File: src/rtl/u8_display_driver.sv
// rtl/u8_display_driver.sv - byte to 3-digit BCD converter driving a multiplexed 7-segment display
// Free-running double-dabble converter plus independent digit scan with leading-zero blanking.
module u8_display_driver #(
  parameter int SCAN_DIV = 50000
) (
  input  logic        clk,
  input  logic        rst,
  input  logic [7:0]  value,
  output logic [11:0] bcd,
  output logic        done,
  output logic        busy,
  output logic [2:0]  an,
  output logic [6:0]  seg
);

  localparam logic [1:0]  S_IDLE  = 2'd0;
  localparam logic [1:0]  S_SHIFT = 2'd1;
  localparam logic [1:0]  S_DONE  = 2'd2;
  localparam logic [19:0] DIV_MAX = 20'(SCAN_DIV - 1);

  logic [1:0]  state_q, state_d;
  logic [19:0] work_q, work_d;
  logic [2:0]  cnt_q, cnt_d;
  logic [11:0] bcd_q, bcd_d;
  logic        done_q, done_d;
  logic [19:0] div_q;
  logic [1:0]  dig_q;
  logic [19:0] adj;
  logic [3:0]  nib;
  logic        blank;

  function automatic logic [3:0] add3(input logic [3:0] n);
    return (n >= 4'd5) ? n + 4'd3 : n;
  endfunction

  function automatic logic [6:0] seg_lut(input logic [3:0] d);
    case (d)
      4'd0:    return 7'b1000000;
      4'd1:    return 7'b1111001;
      4'd2:    return 7'b0100100;
      4'd3:    return 7'b0110000;
      4'd4:    return 7'b0011001;
      4'd5:    return 7'b0010010;
      4'd6:    return 7'b0000010;
      4'd7:    return 7'b1111000;
      4'd8:    return 7'b0000000;
      4'd9:    return 7'b0010000;
      default: return 7'b1111111;
    endcase
  endfunction

  always_comb begin
    state_d = state_q;
    work_d  = work_q;
    cnt_d   = cnt_q;
    bcd_d   = bcd_q;
    done_d  = 1'b0;
    // Nibble-local add-3; carries never cross nibbles since each stays <= 12.
    adj = {add3(work_q[19:16]), add3(work_q[15:12]), add3(work_q[11:8]), work_q[7:0]};
    case (state_q)
      S_IDLE: begin
        work_d  = {12'd0, value};
        cnt_d   = 3'd0;
        state_d = S_SHIFT;
      end
      S_SHIFT: begin
        work_d = adj << 1;
        cnt_d  = cnt_q + 3'd1;
        if (cnt_q == 3'd7) state_d = S_DONE;
      end
      S_DONE: begin
        bcd_d   = work_q[19:8];
        done_d  = 1'b1;
        state_d = S_IDLE;
      end
      default: state_d = S_IDLE;
    endcase
  end

  always_ff @(posedge clk) begin
    if (!rst) begin
      state_q <= S_IDLE;
      work_q  <= 20'd0;
      cnt_q   <= 3'd0;
      bcd_q   <= 12'd0;
      done_q  <= 1'b0;
    end else begin
      state_q <= state_d;
      work_q  <= work_d;
      cnt_q   <= cnt_d;
      bcd_q   <= bcd_d;
      done_q  <= done_d;
    end
  end

  always_ff @(posedge clk) begin
    if (!rst) begin
      div_q <= 20'd0;
      dig_q <= 2'd0;
    end else if (div_q == DIV_MAX) begin
      div_q <= 20'd0;
      dig_q <= (dig_q == 2'd2) ? 2'd0 : dig_q + 2'd1;
    end else begin
      div_q <= div_q + 20'd1;
    end
  end

  always_comb begin
    an    = 3'b110;
    nib   = bcd_q[3:0];
    blank = 1'b0;
    case (dig_q)
      2'd1: begin
        an    = 3'b101;
        nib   = bcd_q[7:4];
        blank = (bcd_q[11:8] == 4'd0) && (bcd_q[7:4] == 4'd0);
      end
      2'd2: begin
        an    = 3'b011;
        nib   = bcd_q[11:8];
        blank = (bcd_q[11:8] == 4'd0);
      end
      default: ;
    endcase
    seg = blank ? 7'b1111111 : seg_lut(nib);
  end

  assign bcd  = bcd_q;
  assign done = done_q;
  assign busy = (state_q != S_IDLE);

endmodule

File: config.mk
export PLATFORM = ihp-sg13g2
export DESIGN_NAME = u8_display_driver
export DESIGN_NICKNAME = d
export VERILOG_FILES = /design/src/rtl/u8_display_driver.sv
export SDC_FILE = /design/constraint.sdc
export NUM_CORES = 1
export LEC_CHECK = 0
export BUFFER_PORTS_ARGS = -buffer_cell sg13g2_buf_1
export CAP_MARGIN = 20
export CORE_AREA = 18 18 105 151
export CTS_CLUSTER_SIZE = 5
export DETAILED_ROUTE_END_ITERATION = 16
export DIE_AREA = 0 0 123 169
export HOLD_SLACK_MARGIN = 0.1
export PLACE_DENSITY = 0.75
export SLEW_MARGIN = 5
export SYNTH_ARGS = -nofsm -noshare
export SYNTH_HDL_FRONTEND = slang
export SYNTH_SLANG_ARGS = --single-unit
File: constraint.sdc
create_clock -name clk -period 1.25 [get_ports clk]
set_input_delay 0.125 -clock clk [delete_from_list [all_inputs] [get_ports clk]]
set_output_delay 0.125 -clock clk [all_outputs]
set_load 0.02 [all_outputs]
# Word-level counts from Yosys, hierarchy flattened

Memories as Yosys holds them, arrays and structs flattened.
Index checks and enable logic that the tools add are counted.

Add/sub/neg operators: 6
Multipliers: 0
Divide/modulo/power cells: 0
Order comparisons: 3
Equality and inequality tests: 7
Shift-type cells: 0
Multiplexer cells: 13
Bitwise operators: 1
Reductions and logical operators: 7

Operator list:

| cell                    | count |
|---|---|
| $pmux W20 S2            | 1 |
| $add A20 B1 Y20 const B | 1 |
| $eq A20 B16 Y1 const B  | 1 |
| $ge A4 B3 Y1 const B    | 3 |
| $pmux W3 S2             | 2 |
| $add A4 B2 Y4 const B   | 2 |
| $logic_not A4 Y1        | 2 |
| $mux W4                 | 2 |
| $pmux W4 S2             | 1 |
| $mux W7                 | 1 |
| $eq A2 B1 Y1 const B    | 2 |
| $eq A2 B2 Y1 const B    | 2 |
| $mux W2                 | 2 |
| $pmux W2 S2             | 1 |
| $reduce_bool A2 Y1      | 2 |
| $add A3 B1 Y3 const B   | 1 |
| $add A3 B2 Y3 const B   | 1 |
| $eq A3 B3 Y1 const B    | 1 |
| $mux W3                 | 1 |
| $add A2 B1 Y2 const B   | 1 |
| $logic_not A2 Y1        | 1 |
| $ne A2 B2 Y1 const B    | 1 |
| $pmux W1 S2             | 1 |
| $reduce_or A2 Y1        | 1 |
| other kinds (3)         | 3 |

Register bits after elaboration: 60
Bits in latches: 0
Memory bits (writable): 0
Memory bits (read-only): 112
Bits of input ports: 10
Word-level logic and storage cells: 45
Memories: 1

Memories:

| memory           | depth | bits a word | rd ports | clocked after Yosys merged registers in | wr ports | RTL line | source |
|---|---|---|---|---|---|---|---|
| (name not given) | 16    | 7           | 1        | 0                                       | 0        | 37       | `case (d)` |

# Depth between registers and ports, before layout

Gate-level depths: netlist (run 1).

Word-level depth: 4
Depth in mapped cells: 7

# Least setup slack after synthesis (run 1)

OpenSTA, ideal clock, no wires.

Kind: register to output
Start point: register dig_q[1]
End point: output seg[3]
Arrival: 1.038 ns
Required time: 1.125 ns
Slack: 0.087 ns
Cell stages (with the launch flop): 8
Path buffers: 2
Path through: dfrbpq_1 buf_4 mux2_1 mux2_1 buf_4 and2_1 o21ai_1 nand3b_1

Cells in the longest elaborated chain, start to end: 4
Elaborated cells between the ends (all ways): 6
Classes of those cells: 2 x eq/ne; 3 x mux; 1 x memory

RTL lines:

| item                                                | RTL line | source |
|---|---|---|
| start, declared                                     | 27       | `logic [1:0] dig_q;` |
| start signal, assigned                              | 102      | `dig_q <= (dig_q == 2'd2) ? 2'd0 : dig_q + 2'd1;` |
| $eq A2 B2 Y1 / $eq A2 B1 Y1 (equally long branches) | 112      | `case (dig_q)` |
| $pmux W4 S2                                         | 112      |  |
| $mem_v2 Z16 W7                                      | n/a      |  |
| $mux W7 *                                           | 125      | `seg = blank ? 7'b1111111 : seg_lut(nib);` |
| end, declared                                       | 13       | `output logic [6:0] seg` |

Every way passes the cells marked *; elsewhere a longest branch is shown, timed or not.

# Worst setup path in the final report (run 1)

Start point: register dig_q[1]
End point: output seg[6]

The elaborated chain is that of the path after synthesis.

==> results.yml, run 1 <==
run_status:
  status: "complete, but fails checks"
  violations: "fanout limit, setup timing"
sta:
  relSlewSlack_pct: 91.8
  final_hold_viol_count: 0
  period_share_pct: 123
  rsz0062_at_grt: "true"
  final.setup.tns_ps: -1870
  drv_fanout: 1
  setup_ws_ps: -283
  worstMarginPinSlew_ps: 206
  min_period_ps: 1530
  final-max-slew-violation-count: 0
  skew_ps: 8.08
  finalSetupViolations: 7
  fmax_mhz: 652
cells_and_area:
  drive_above_1_share_pct: 11.4
  nFillCells: 552
  regArea_sq_um: 2940
  antenna_cells: 0
  multiInputGateArea_sq_um: 2830
  nNetsFinal: 509
  area_growth_pct: 23.6
floorplanning:
  start_util_pct: 54.4
  core_area_sq_um: 11100
  row_count: 34
  die_area_sq_um: 20800
  taps: 0
  io_pins: 34
  die_w_microns: 123
  die_h_microns: 169
yosys:
  synthesis.instances: 356
  synth_top_cell_by_area: "dfrbpq_1"
  ys_top_cells_by_area: "dfrbpq_1 (49%), mux2_1 (9.3%), nor2_1 (6.2%)"
  synth_top_area_share_pct: 48.7
  yosysUniqueCellTypes: 33
  yosys_warnings: 1
  syn-cell-area_sq_um: 6040
  syn_avg_cell_area_sq_um: 17.0
  ys_seq_area_share_pct: 48.7
  ys_ff_latch: 60
cts:
  htree_levels: 4
  insertion_delay_ps: 330
  clock-sinks: 60
  clkTransAtPathRegs_ps: 30
  cts_max_path_buffers: 2
  cts_made_buffers: 17
  cts-root-buf: "buf_4"
  cts_tree: "built"
setup_path:
  crit_type: "flop to output port"
  cp-end-kind: "output port"
  start_kind: "flop"
  crit_fanout: 8
  crit_arrival_ps: 1410
  required_ps: 1120
routing:
  ant_nets: 0
  drc: 0
  num_vias: 2633
  post_drt_via_cell_ratio: 5.26
  drt-wirelength-per-cell_microns: 18.7
  firstDrtPassIters: 4
  first_iter_violations: 146
  routed_wl_microns: 9390
grt:
  grt_pass1_wl_microns: 15400
  grt_usage_pct: 6.48
  grt_max_degree: 17
  grt-ovfl-total: 0
  antenna_found_initial: 0
  grt_pass1_vias: 2591
run:
  drv_cap: 0
power_and_ir_drop:
  ir_worst_vdd_v: 0.00577
  p_leak_nw: 269
  power.total_mw: 4.27
  p_per_area_nw_per_um2: 572
place:
  gp_congestion: 0.491
  dpl.hpwl_microns: 7050
  numPortBuffers: 33
min_path:
  min_path_type: "flop to flop"
[critical path, cell delays in order, from the launching register on]
cell,delay [ps]
dfrbpq_2,190
buf_8,80
mux2_1,150
mux2_1,120
buf_2,90
buf_1,70
or2_1,140
nand2_2,50
nand3b_1,80
buf_2,110
[final timing paths]
path         startpoint         to  slack, ps  cells past startpoint
min reg2reg   work_q[1]  work_q[1]        310                      2
max reg2reg   div_q[18]   dig_q[0]         50                      6
max            dig_q[1]     seg[6]       -280                      9
min           work_q[1]  work_q[1]        310                      2
[cells by family (layout without fill, tap and decap cells)]
logic type / count (synthesis) / count (layout) / share of synthesized area, %
AOI/OAI and AO/OA: 42 / 42 / 6.75
xor gates and xnor gates: 21 / 21 / 5.05
buffers and inverters: 31 / 117 / 4.51
DFF: 60 / 60 / 48.7
muxes: 33 / 33 / 9.97
other: 1 / 60 / 0.120
and+or+nand+nor: 168 / 168 / 24.9
[cell usage after synthesis]
| library cell | number |
|---|---|
| dfrbpq_1 | 60 |
| nor2_1 | 52 |
| mux2_1 | 31 |
| nand2_1 | 24 |
| o21ai_1 | 19 |
| nor3_1 | 17 |
| and2_1 | 15 |
| a22oi_1 | 13 |
| nand2b_1 | 12 |
| inv_1 | 11 |
| xnor2_1 | 11 |
| xor2_1 | 10 |
| a21oi_1 | 9 |
| buf_1 | 9 |
| nor2b_1 | 9 |
| nand4_1 | 8 |
| nand3_1 | 7 |
| buf_4 | 6 |
| nand3b_1 | 6 |
| or2_1 | 5 |
| buf_2 | 4 |
| nor4_2 | 4 |
| nor4_1 | 3 |
| mux2_2 | 2 |
| a21o_1 | 1 |
| and4_2 | 1 |
| buf_8 | 1 |
| nand2_2 | 1 |
| nand2b_2 | 1 |
| nor2_2 | 1 |
| nor3_2 | 1 |
| or3_1 | 1 |
| tiehi | 1 |
[layer usage]
| layer | wire (microns) | up-vias | track usage (%) |
|---|---|---|---|
| Metal1 | - | 1486 | - |
| Metal2 | 5640 | 1103 | 18.4 |
| Metal3 | 3590 | 42 | 8.84 |
| Metal4 | 161 | 2 | 0 |
| Metal5 | 2 | - | 0 |
[registers in the layout, summed over array words and instances, names as in the netlist]
name / count
dig_q: 2
cnt_q: 3
div_q: 20
bcd: 12
done: 1
work_q: 20
state_q: 2
[where the power goes]
group	switching, mW	internal, mW
Combinational	0.0669	0.0539
Clock	0.537	0.971
Sequential	0.0152	2.63
[metrics by stage]
| stage | instance area [sq um] | util (%) | instances | setup WS (ps) | hold WS [ps] |
|---|---|---|---|---|---|
| 2_1_floorplan | 6470 | - | 415 | 87.1 | 249 |
| 3_3_place_gp | 6770 | 60.9 | 461 | 45.3 | 293 |
| 3_5_place_dp | 6770 | 60.9 | 461 | -6.39 | 300 |
| 4_1_cts | 7370 | 66.4 | 493 | -243 | 105 |
| 5_1_grt | 7470 | 67.3 | 501 | -374 | 322 |
| 6_report | 7470 | 67.3 | 501 | -283 | 307 |
[layout make-up]
class	count	area share (%)
clock buffers	17	5.25
clock inverters	4	0.292
inverters	11	0.826
multi-input cells	264	37.9
flip-flops and latches	60	39.4
tie cells	60	5.83
repair buffers	85	10.4
[cell usage in the layout, fill, tap and decap left out, types with 6 or more instances in the layout]
master,synthesis,layout
a21oi_1,9,8
buf_8,1,17
nand3_1,7,7
nor2_1,52,52
nor2b_1,9,9
buf_4,6,6
xnor2_1,11,11
nand3b_1,6,6
dfrbpq_1,60,58
dlygate4sd3_1,0,9
o21ai_1,19,19
inv_1,11,14
buf_1,9,54
tiehi,1,60
nand4_1,8,8
and2_1,15,15
nand2_1,24,23
nand2b_1,12,12
mux2_1,31,29
buf_2,4,16
a22oi_1,13,13
nor3_1,17,17
xor2_1,10,10
[what timing repair did]
action / in CTS / in global routing
hold buffers: 8 / 1
endpoints found under the hold margin: 8 / 3
gates resized for setup: 19 / 5
setup endpoints to repair: 8 / 17
setup buffers: 3 / 7
pin swaps: 2 / 5
Note: power is estimated with default switching activity, not from simulation.
==> run 2: changes to the inputs <==
Settings changed: CORE_AREA 18 18 105 151 to 18 18 135 196, DIE_AREA 0 0 123 169 to 0 0 153 214, PLACE_DENSITY 0.75 to 0.46.
==> run 2 against run 1 <==
  * The flow still finishes with violations (fanout limit, setup timing)
  * Hold slack got worse by 190 ps
  * First-iteration DRC count shrank 23%
  * Design area rose by 2.8%
  * Critical path type unchanged
  * Global-route usage shrank 2.0 points
  * Clock skew is 2.6 ps lower
  * Register-to-register slack gained 60 ps
  * Critical endpoint is now seg[3]
  * Sequential share of layout area decreased by 1.1 points
  * Maximum frequency grew 6.4%
  * Via count fell by 1.6%
==> results.yml, run 2 (synthesized netlist as in run 1, its figures left out) <==
run_status:
  status: "complete, but fails checks"
  violations: "fanout limit, setup timing"
routing:
  post_drt_via_cell_ratio: 5.24
  num_vias: 2590
  firstDrtPassIters: 4
  drt-wirelength-per-cell_microns: 20.4
  first_iter_violations: 112
  ant_nets: 0
  routed_wl_microns: 10100
  drc: 0
setup_path:
  required_ps: 1120
  crit_type: "flop to output port"
  crit_arrival_ps: 1320
  crit_fanout: 8
  cp-end-kind: "output port"
  start_kind: "flop"
sta:
  rsz0062_at_grt: "true"
  relSlewSlack_pct: 91.6
  fmax_mhz: 694
  fin_hold_ws_ps: 114
  final-max-slew-violation-count: 0
  setup_ws_ps: -190
  period_share_pct: 115
  min_period_ps: 1440
  final.setup.tns_ps: -1180
  skew_ps: 5.46
  drv_fanout: 1
  final_hold_viol_count: 0
  finalSetupViolations: 7
  worstMarginPinSlew_ps: 210
cells_and_area:
  drive_above_1_share_pct: 10.3
  fin_cells: 494
  mostFrequentLayoutCells: "buf_1 (62), tiehi (60), dfrbpq_1 (59)"
  final_common_cell: "buf_1"
  nNetsFinal: 502
  antenna_cells: 0
  final_util_pct: 37.9
  area_growth_pct: 27.2
  final_cell_area_sq_um: 7680
cts:
  clock-sinks: 60
  clkTransAtPathRegs_ps: 30
  cts_max_path_buffers: 2
  insertion_delay_ps: 290
  htree_levels: 4
  cts-root-buf: "buf_8"
  cts_made_buffers: 17
  cts_tree: "built"
floorplanning:
  core_area_sq_um: 20300
  start_util_pct: 29.8
  die_h_microns: 214
  die_w_microns: 153
  row_count: 46
  die_area_sq_um: 32700
  io_pins: 34
  taps: 0
grt:
  grt_max_degree: 17
  grt_usage_pct: 4.50
  grt-ovfl-total: 0
  grt_pass1_wl_microns: 16500
  antenna_found_initial: 0
  grt_pass1_vias: 2724
power_and_ir_drop:
  p_leak_nw: 824
  seqPwrFrac_pct: 49.1
  power.total_mw: 5.38
  clkPwrFrac_pct: 48.9
  p_per_area_nw_per_um2: 701
  pwr-share-comb_pct: 2.0
  power_switching_mw: 0.791
  netSwitchingFraction_pct: 14.7
  ir_worst_vdd_v: 0.0178
  power.internal_mw: 4.59
place:
  dpl.hpwl_microns: 7620
  numPortBuffers: 33
  gp_congestion: 0.498
  place_area_sq_um: 6810
  placed_cells: 466
  place_ws_ps: 48.8
min_path:
  min_path_type: "primary input to flop"
run:
  drv_cap: 0
==> run 2: cell types whose count changed in the layout (fill, tap and decap cells not counted), sizes merged <==
cell	before	now
dlygate4sd3	9	1
buf	93	94
==> run 2: power by group through the flow <==
stage,logic (mW),clock network [mW],registers (mW)
after floorplan,0.0774,0,2.66
after global placement,0.105,0,2.67
after detailed placement,0.106,0,2.67
after CTS,0.109,2.70,2.64
after global routing,0.127,2.78,2.65
final,0.108,2.63,2.64
==> run 2: layout make-up <==
type                            count  area (sq um)
Fill cell                        1310         12600
Tie cell                           60           435
Timing Repair Buffer               78           631
Multi-Input combinational cell    264          2840
Clock inverter                      4          21.8
Clock buffer                       17           749
Sequential cell                    60          2940
Inverter                           11          59.9
==> run 2: final timing paths <==
kind                     to  cells after the start       from  slack (ps)
setup / recovery     seg[3]                      7   dig_q[1]        -190
hold / removal     dig_q[0]                      2        rst         110
hold reg to reg   work_q[2]                      2  work_q[2]         300
setup reg to reg   dig_q[0]                      6   div_q[2]         110
==> run 2: routing by layer <==
metal | vias up | routed length, microns | track usage, %
Metal1 | 1478 | - | -
Metal3 | 11 | 4290 | 7.02
Metal2 | 1101 | 5770 | 11.6
Metal4 | 0 | 34 | 0
Metal5 | - | 0 | 0
==> run 2: repair_timing <==
item / CTS / global route
hold endpoints to repair: 1 / 0
pin swaps: 4 / 1
endpoints found under the setup margin: 7 / 8
setup buffers: 5 / 1
resized for setup: 18 / 2
hold buffers: 1 / 0
==> run 2: worst max-delay path, cell delays in order, from the launching register on <==
cell and delay, ps:
dfrbpq_2 190, buf_8 90, mux2_1 150, mux2_2 180, or2_1 170, nand2_2 50, nand3b_1 80, buf_2 110
==> run 3: changes to the inputs <==
Settings changed: ABC_AREA from default to 1, CORE_AREA 18 18 135 196 to 18 18 128 186, DIE_AREA 0 0 153 214 to 0 0 146 204.
==> run 3 against run 2 <==
  * The run still ends with fanout limit, setup timing unresolved
  * Largest cell class unchanged
  * Hold slack improved by 180 ps
  * Power rose by 3.2%
  * Design area is 0.83% higher
  * Routed wire length grew 1.0%
  * Global-route usage grew 0.38 points
==> results.yml, run 3 <==
sta:
  rsz0062_at_grt: "true"
  min_period_ps: 1560
  final-max-slew-violation-count: 0
  finalSetupViolations: 14
  fmax_mhz: 641
  relSlewSlack_pct: 92.3
  period_share_pct: 125
  worstMarginPinSlew_ps: 193
  drv_fanout: 1
  final_hold_viol_count: 0
  final.setup.tns_ps: -2470
  skew_ps: 4.64
  setup_ws_ps: -311
routing:
  firstDrtPassIters: 6
  dr_wl_metal3_microns: 3970
  num_vias: 2754
  route.metal4.wl_microns: 178
  drt-wirelength-per-cell_microns: 18.6
  post_drt_via_cell_ratio: 5.02
  drt-metal2-wl_microns: 6040
  routed_wl_microns: 10200
  ant_nets: 0
  drc: 0
  first_iter_violations: 136
run:
  drv_cap: 0
setup_path:
  crit_fanout: 5
  reg2reg_from: "div_q[2]"
  r2r_end: "div_q[18]"
  cp-end-kind: "output port"
  reg2reg_depth: 9
  required_ps: 1120
  start_kind: "flop"
  crit_arrival_ps: 1440
  r2r_setup_slack_ps: -120
  crit_type: "flop to output port"
cells_and_area:
  mostFrequentLayoutCells: "buf_1 (98), tiehi (60), dfrbpq_1 (54)"
  nNetsFinal: 546
  final_util_pct: 42.5
  drive_above_1_share_pct: 14.9
  nFillCells: 1153
  antenna_cells: 0
  final_cell_area_sq_um: 7740
  area_growth_pct: 45.0
  final_common_cell: "buf_1"
yosys:
  yosys_warnings: 1
  ys_ff_latch: 60
  yosysUniqueCellTypes: 23
  synth_top_area_share_pct: 55.0
  syn_avg_cell_area_sq_um: 15.2
  ys_seq_area_share_pct: 55.0
  ys_top_cells_by_area: "dfrbpq_1 (55%), nand2_1 (6.4%), nor2_1 (6.4%)"
  yosysMostFrequentCell: "dfrbpq_1"
  synthesis.instances: 352
  synth_top_cell_by_area: "dfrbpq_1"
  syn-cell-area_sq_um: 5340
  yosys_most_used_dff: "dfrbpq_1"
  synth_common_cells: "dfrbpq_1 (60), inv_1 (47), nand2_1 (47), nor2_1 (47), o21ai_1 (29)"
grt:
  grt_pass1_wl_microns: 16400
  antenna_found_initial: 0
  grt_pass1_vias: 2801
  grt_max_degree: 17
  grt-ovfl-total: 0
  grt_usage_pct: 4.89
power_and_ir_drop:
  power.internal_mw: 4.71
  seqPwrFrac_pct: 47.6
  ir_worst_vdd_v: 0.00494
  power_switching_mw: 0.845
  power.total_mw: 5.55
  p_leak_nw: 691
  clkPwrFrac_pct: 49.9
  pwr-share-comb_pct: 2.4
  netSwitchingFraction_pct: 15.2
  p_per_area_nw_per_um2: 717
floorplanning:
  start_util_pct: 29.3
  io_pins: 34
  row_count: 44
  die_w_microns: 146
  core_area_sq_um: 18200
  die_area_sq_um: 29800
  taps: 0
  die_h_microns: 204
cts:
  insertion_delay_ps: 290
  cts-root-buf: "buf_8"
  cts_made_buffers: 17
  cts_tree: "built"
  clock-sinks: 60
  htree_levels: 4
  clkTransAtPathRegs_ps: 30
  cts_max_path_buffers: 2
place:
  numPortBuffers: 33
  dpl.hpwl_microns: 7600
  place_ws_ps: -170
  gp_congestion: 0.506
  place_area_sq_um: 6390
min_path:
  hold_start: "work_q[10]"
  min_path_type: "flop to flop"
  hold_end: "work_q[10]"
  holdPathStages: 2
run_status:
  status: "complete, but fails checks"
  violations: "fanout limit, setup timing"
run 3: per-layer routing:
layer   vias up  part of all wire, %  track usage [%]
Metal2     1162                   59             13.5
Metal4        2                  1.7           0.0467
Metal5        -                0.020                0
Metal3       34                   39             6.81
Metal1     1556                    -                -
run 3: kinds of logic (layout without fill, tap and decap cells):
family | Yosys count | after routing | share of synthesized area (%)
DFF | 60 | 60 | 55.0
buffers and inverters | 58 | 196 | 6.28
other | 1 | 60 | 0.136
and+or+nand+nor | 164 | 164 | 25.9
AOI/OAI and AO/OA | 69 | 69 | 12.6
run 3: cell type report:
cell class              count  area (sq um)  area share [%]
clock buffers              28           829            10.7
flip-flops and latches     60          2950            38.1
repair buffers            117          1030            13.4
multi-input cells         233          2200            28.4
tie cells                  60           435            5.62
inverters                  47           278            3.58
clock inverters             4          21.8           0.281
run 3: worst max path at each step:
stage               startpoint         to  slack, ps  depth (start not counted)
floorplan             div_q[1]  div_q[19]       -290                          9
global placement      div_q[2]  div_q[19]       -110                          9
detailed placement    div_q[2]  div_q[19]       -170                          9
CTS                   dig_q[0]     seg[3]       -280                         12
global route          dig_q[0]     seg[5]       -410                         11
finish                dig_q[0]     seg[0]       -310                         11
run 3: stage by stage:
step,hold slack [ps],instances
2_1_floorplan,239,411
3_3_place_gp,286,490
3_5_place_dp,293,490
4_1_cts,301,546
5_1_grt,320,549
6_report,298,549
run 3: power by group through the flow:
stage               logic, mW  clock network, mW  registers (mW)
floorplan              0.0676                  0            2.67
global placement        0.108                  0            2.67
detailed placement      0.109                  0            2.67
CTS                     0.130               2.83            2.64
global route            0.156               2.92            2.65
finish                  0.135               2.77            2.65
run 3: critical path, stage by stage, from the launching register on:
cell      delay (ps)
dfrbpq_2         210
inv_4             30
nor2_2            80
nor2_2            80
buf_1             70
a221oi_1         130
buf_2            140
nor2_2            50
nor2_2           100
buf_1             90
nand2_1           50
buf_2            100
run 3: what timing repair did:
item / 4_1_cts / 5_1_grt
gates resized for setup: 36 / 22
hold buffers: 9 / 0
pin swaps: 15 / 15
setup buffers: 16 / 9
setup endpoints to repair: 27 / 29
hold endpoints to repair: 11 / 0
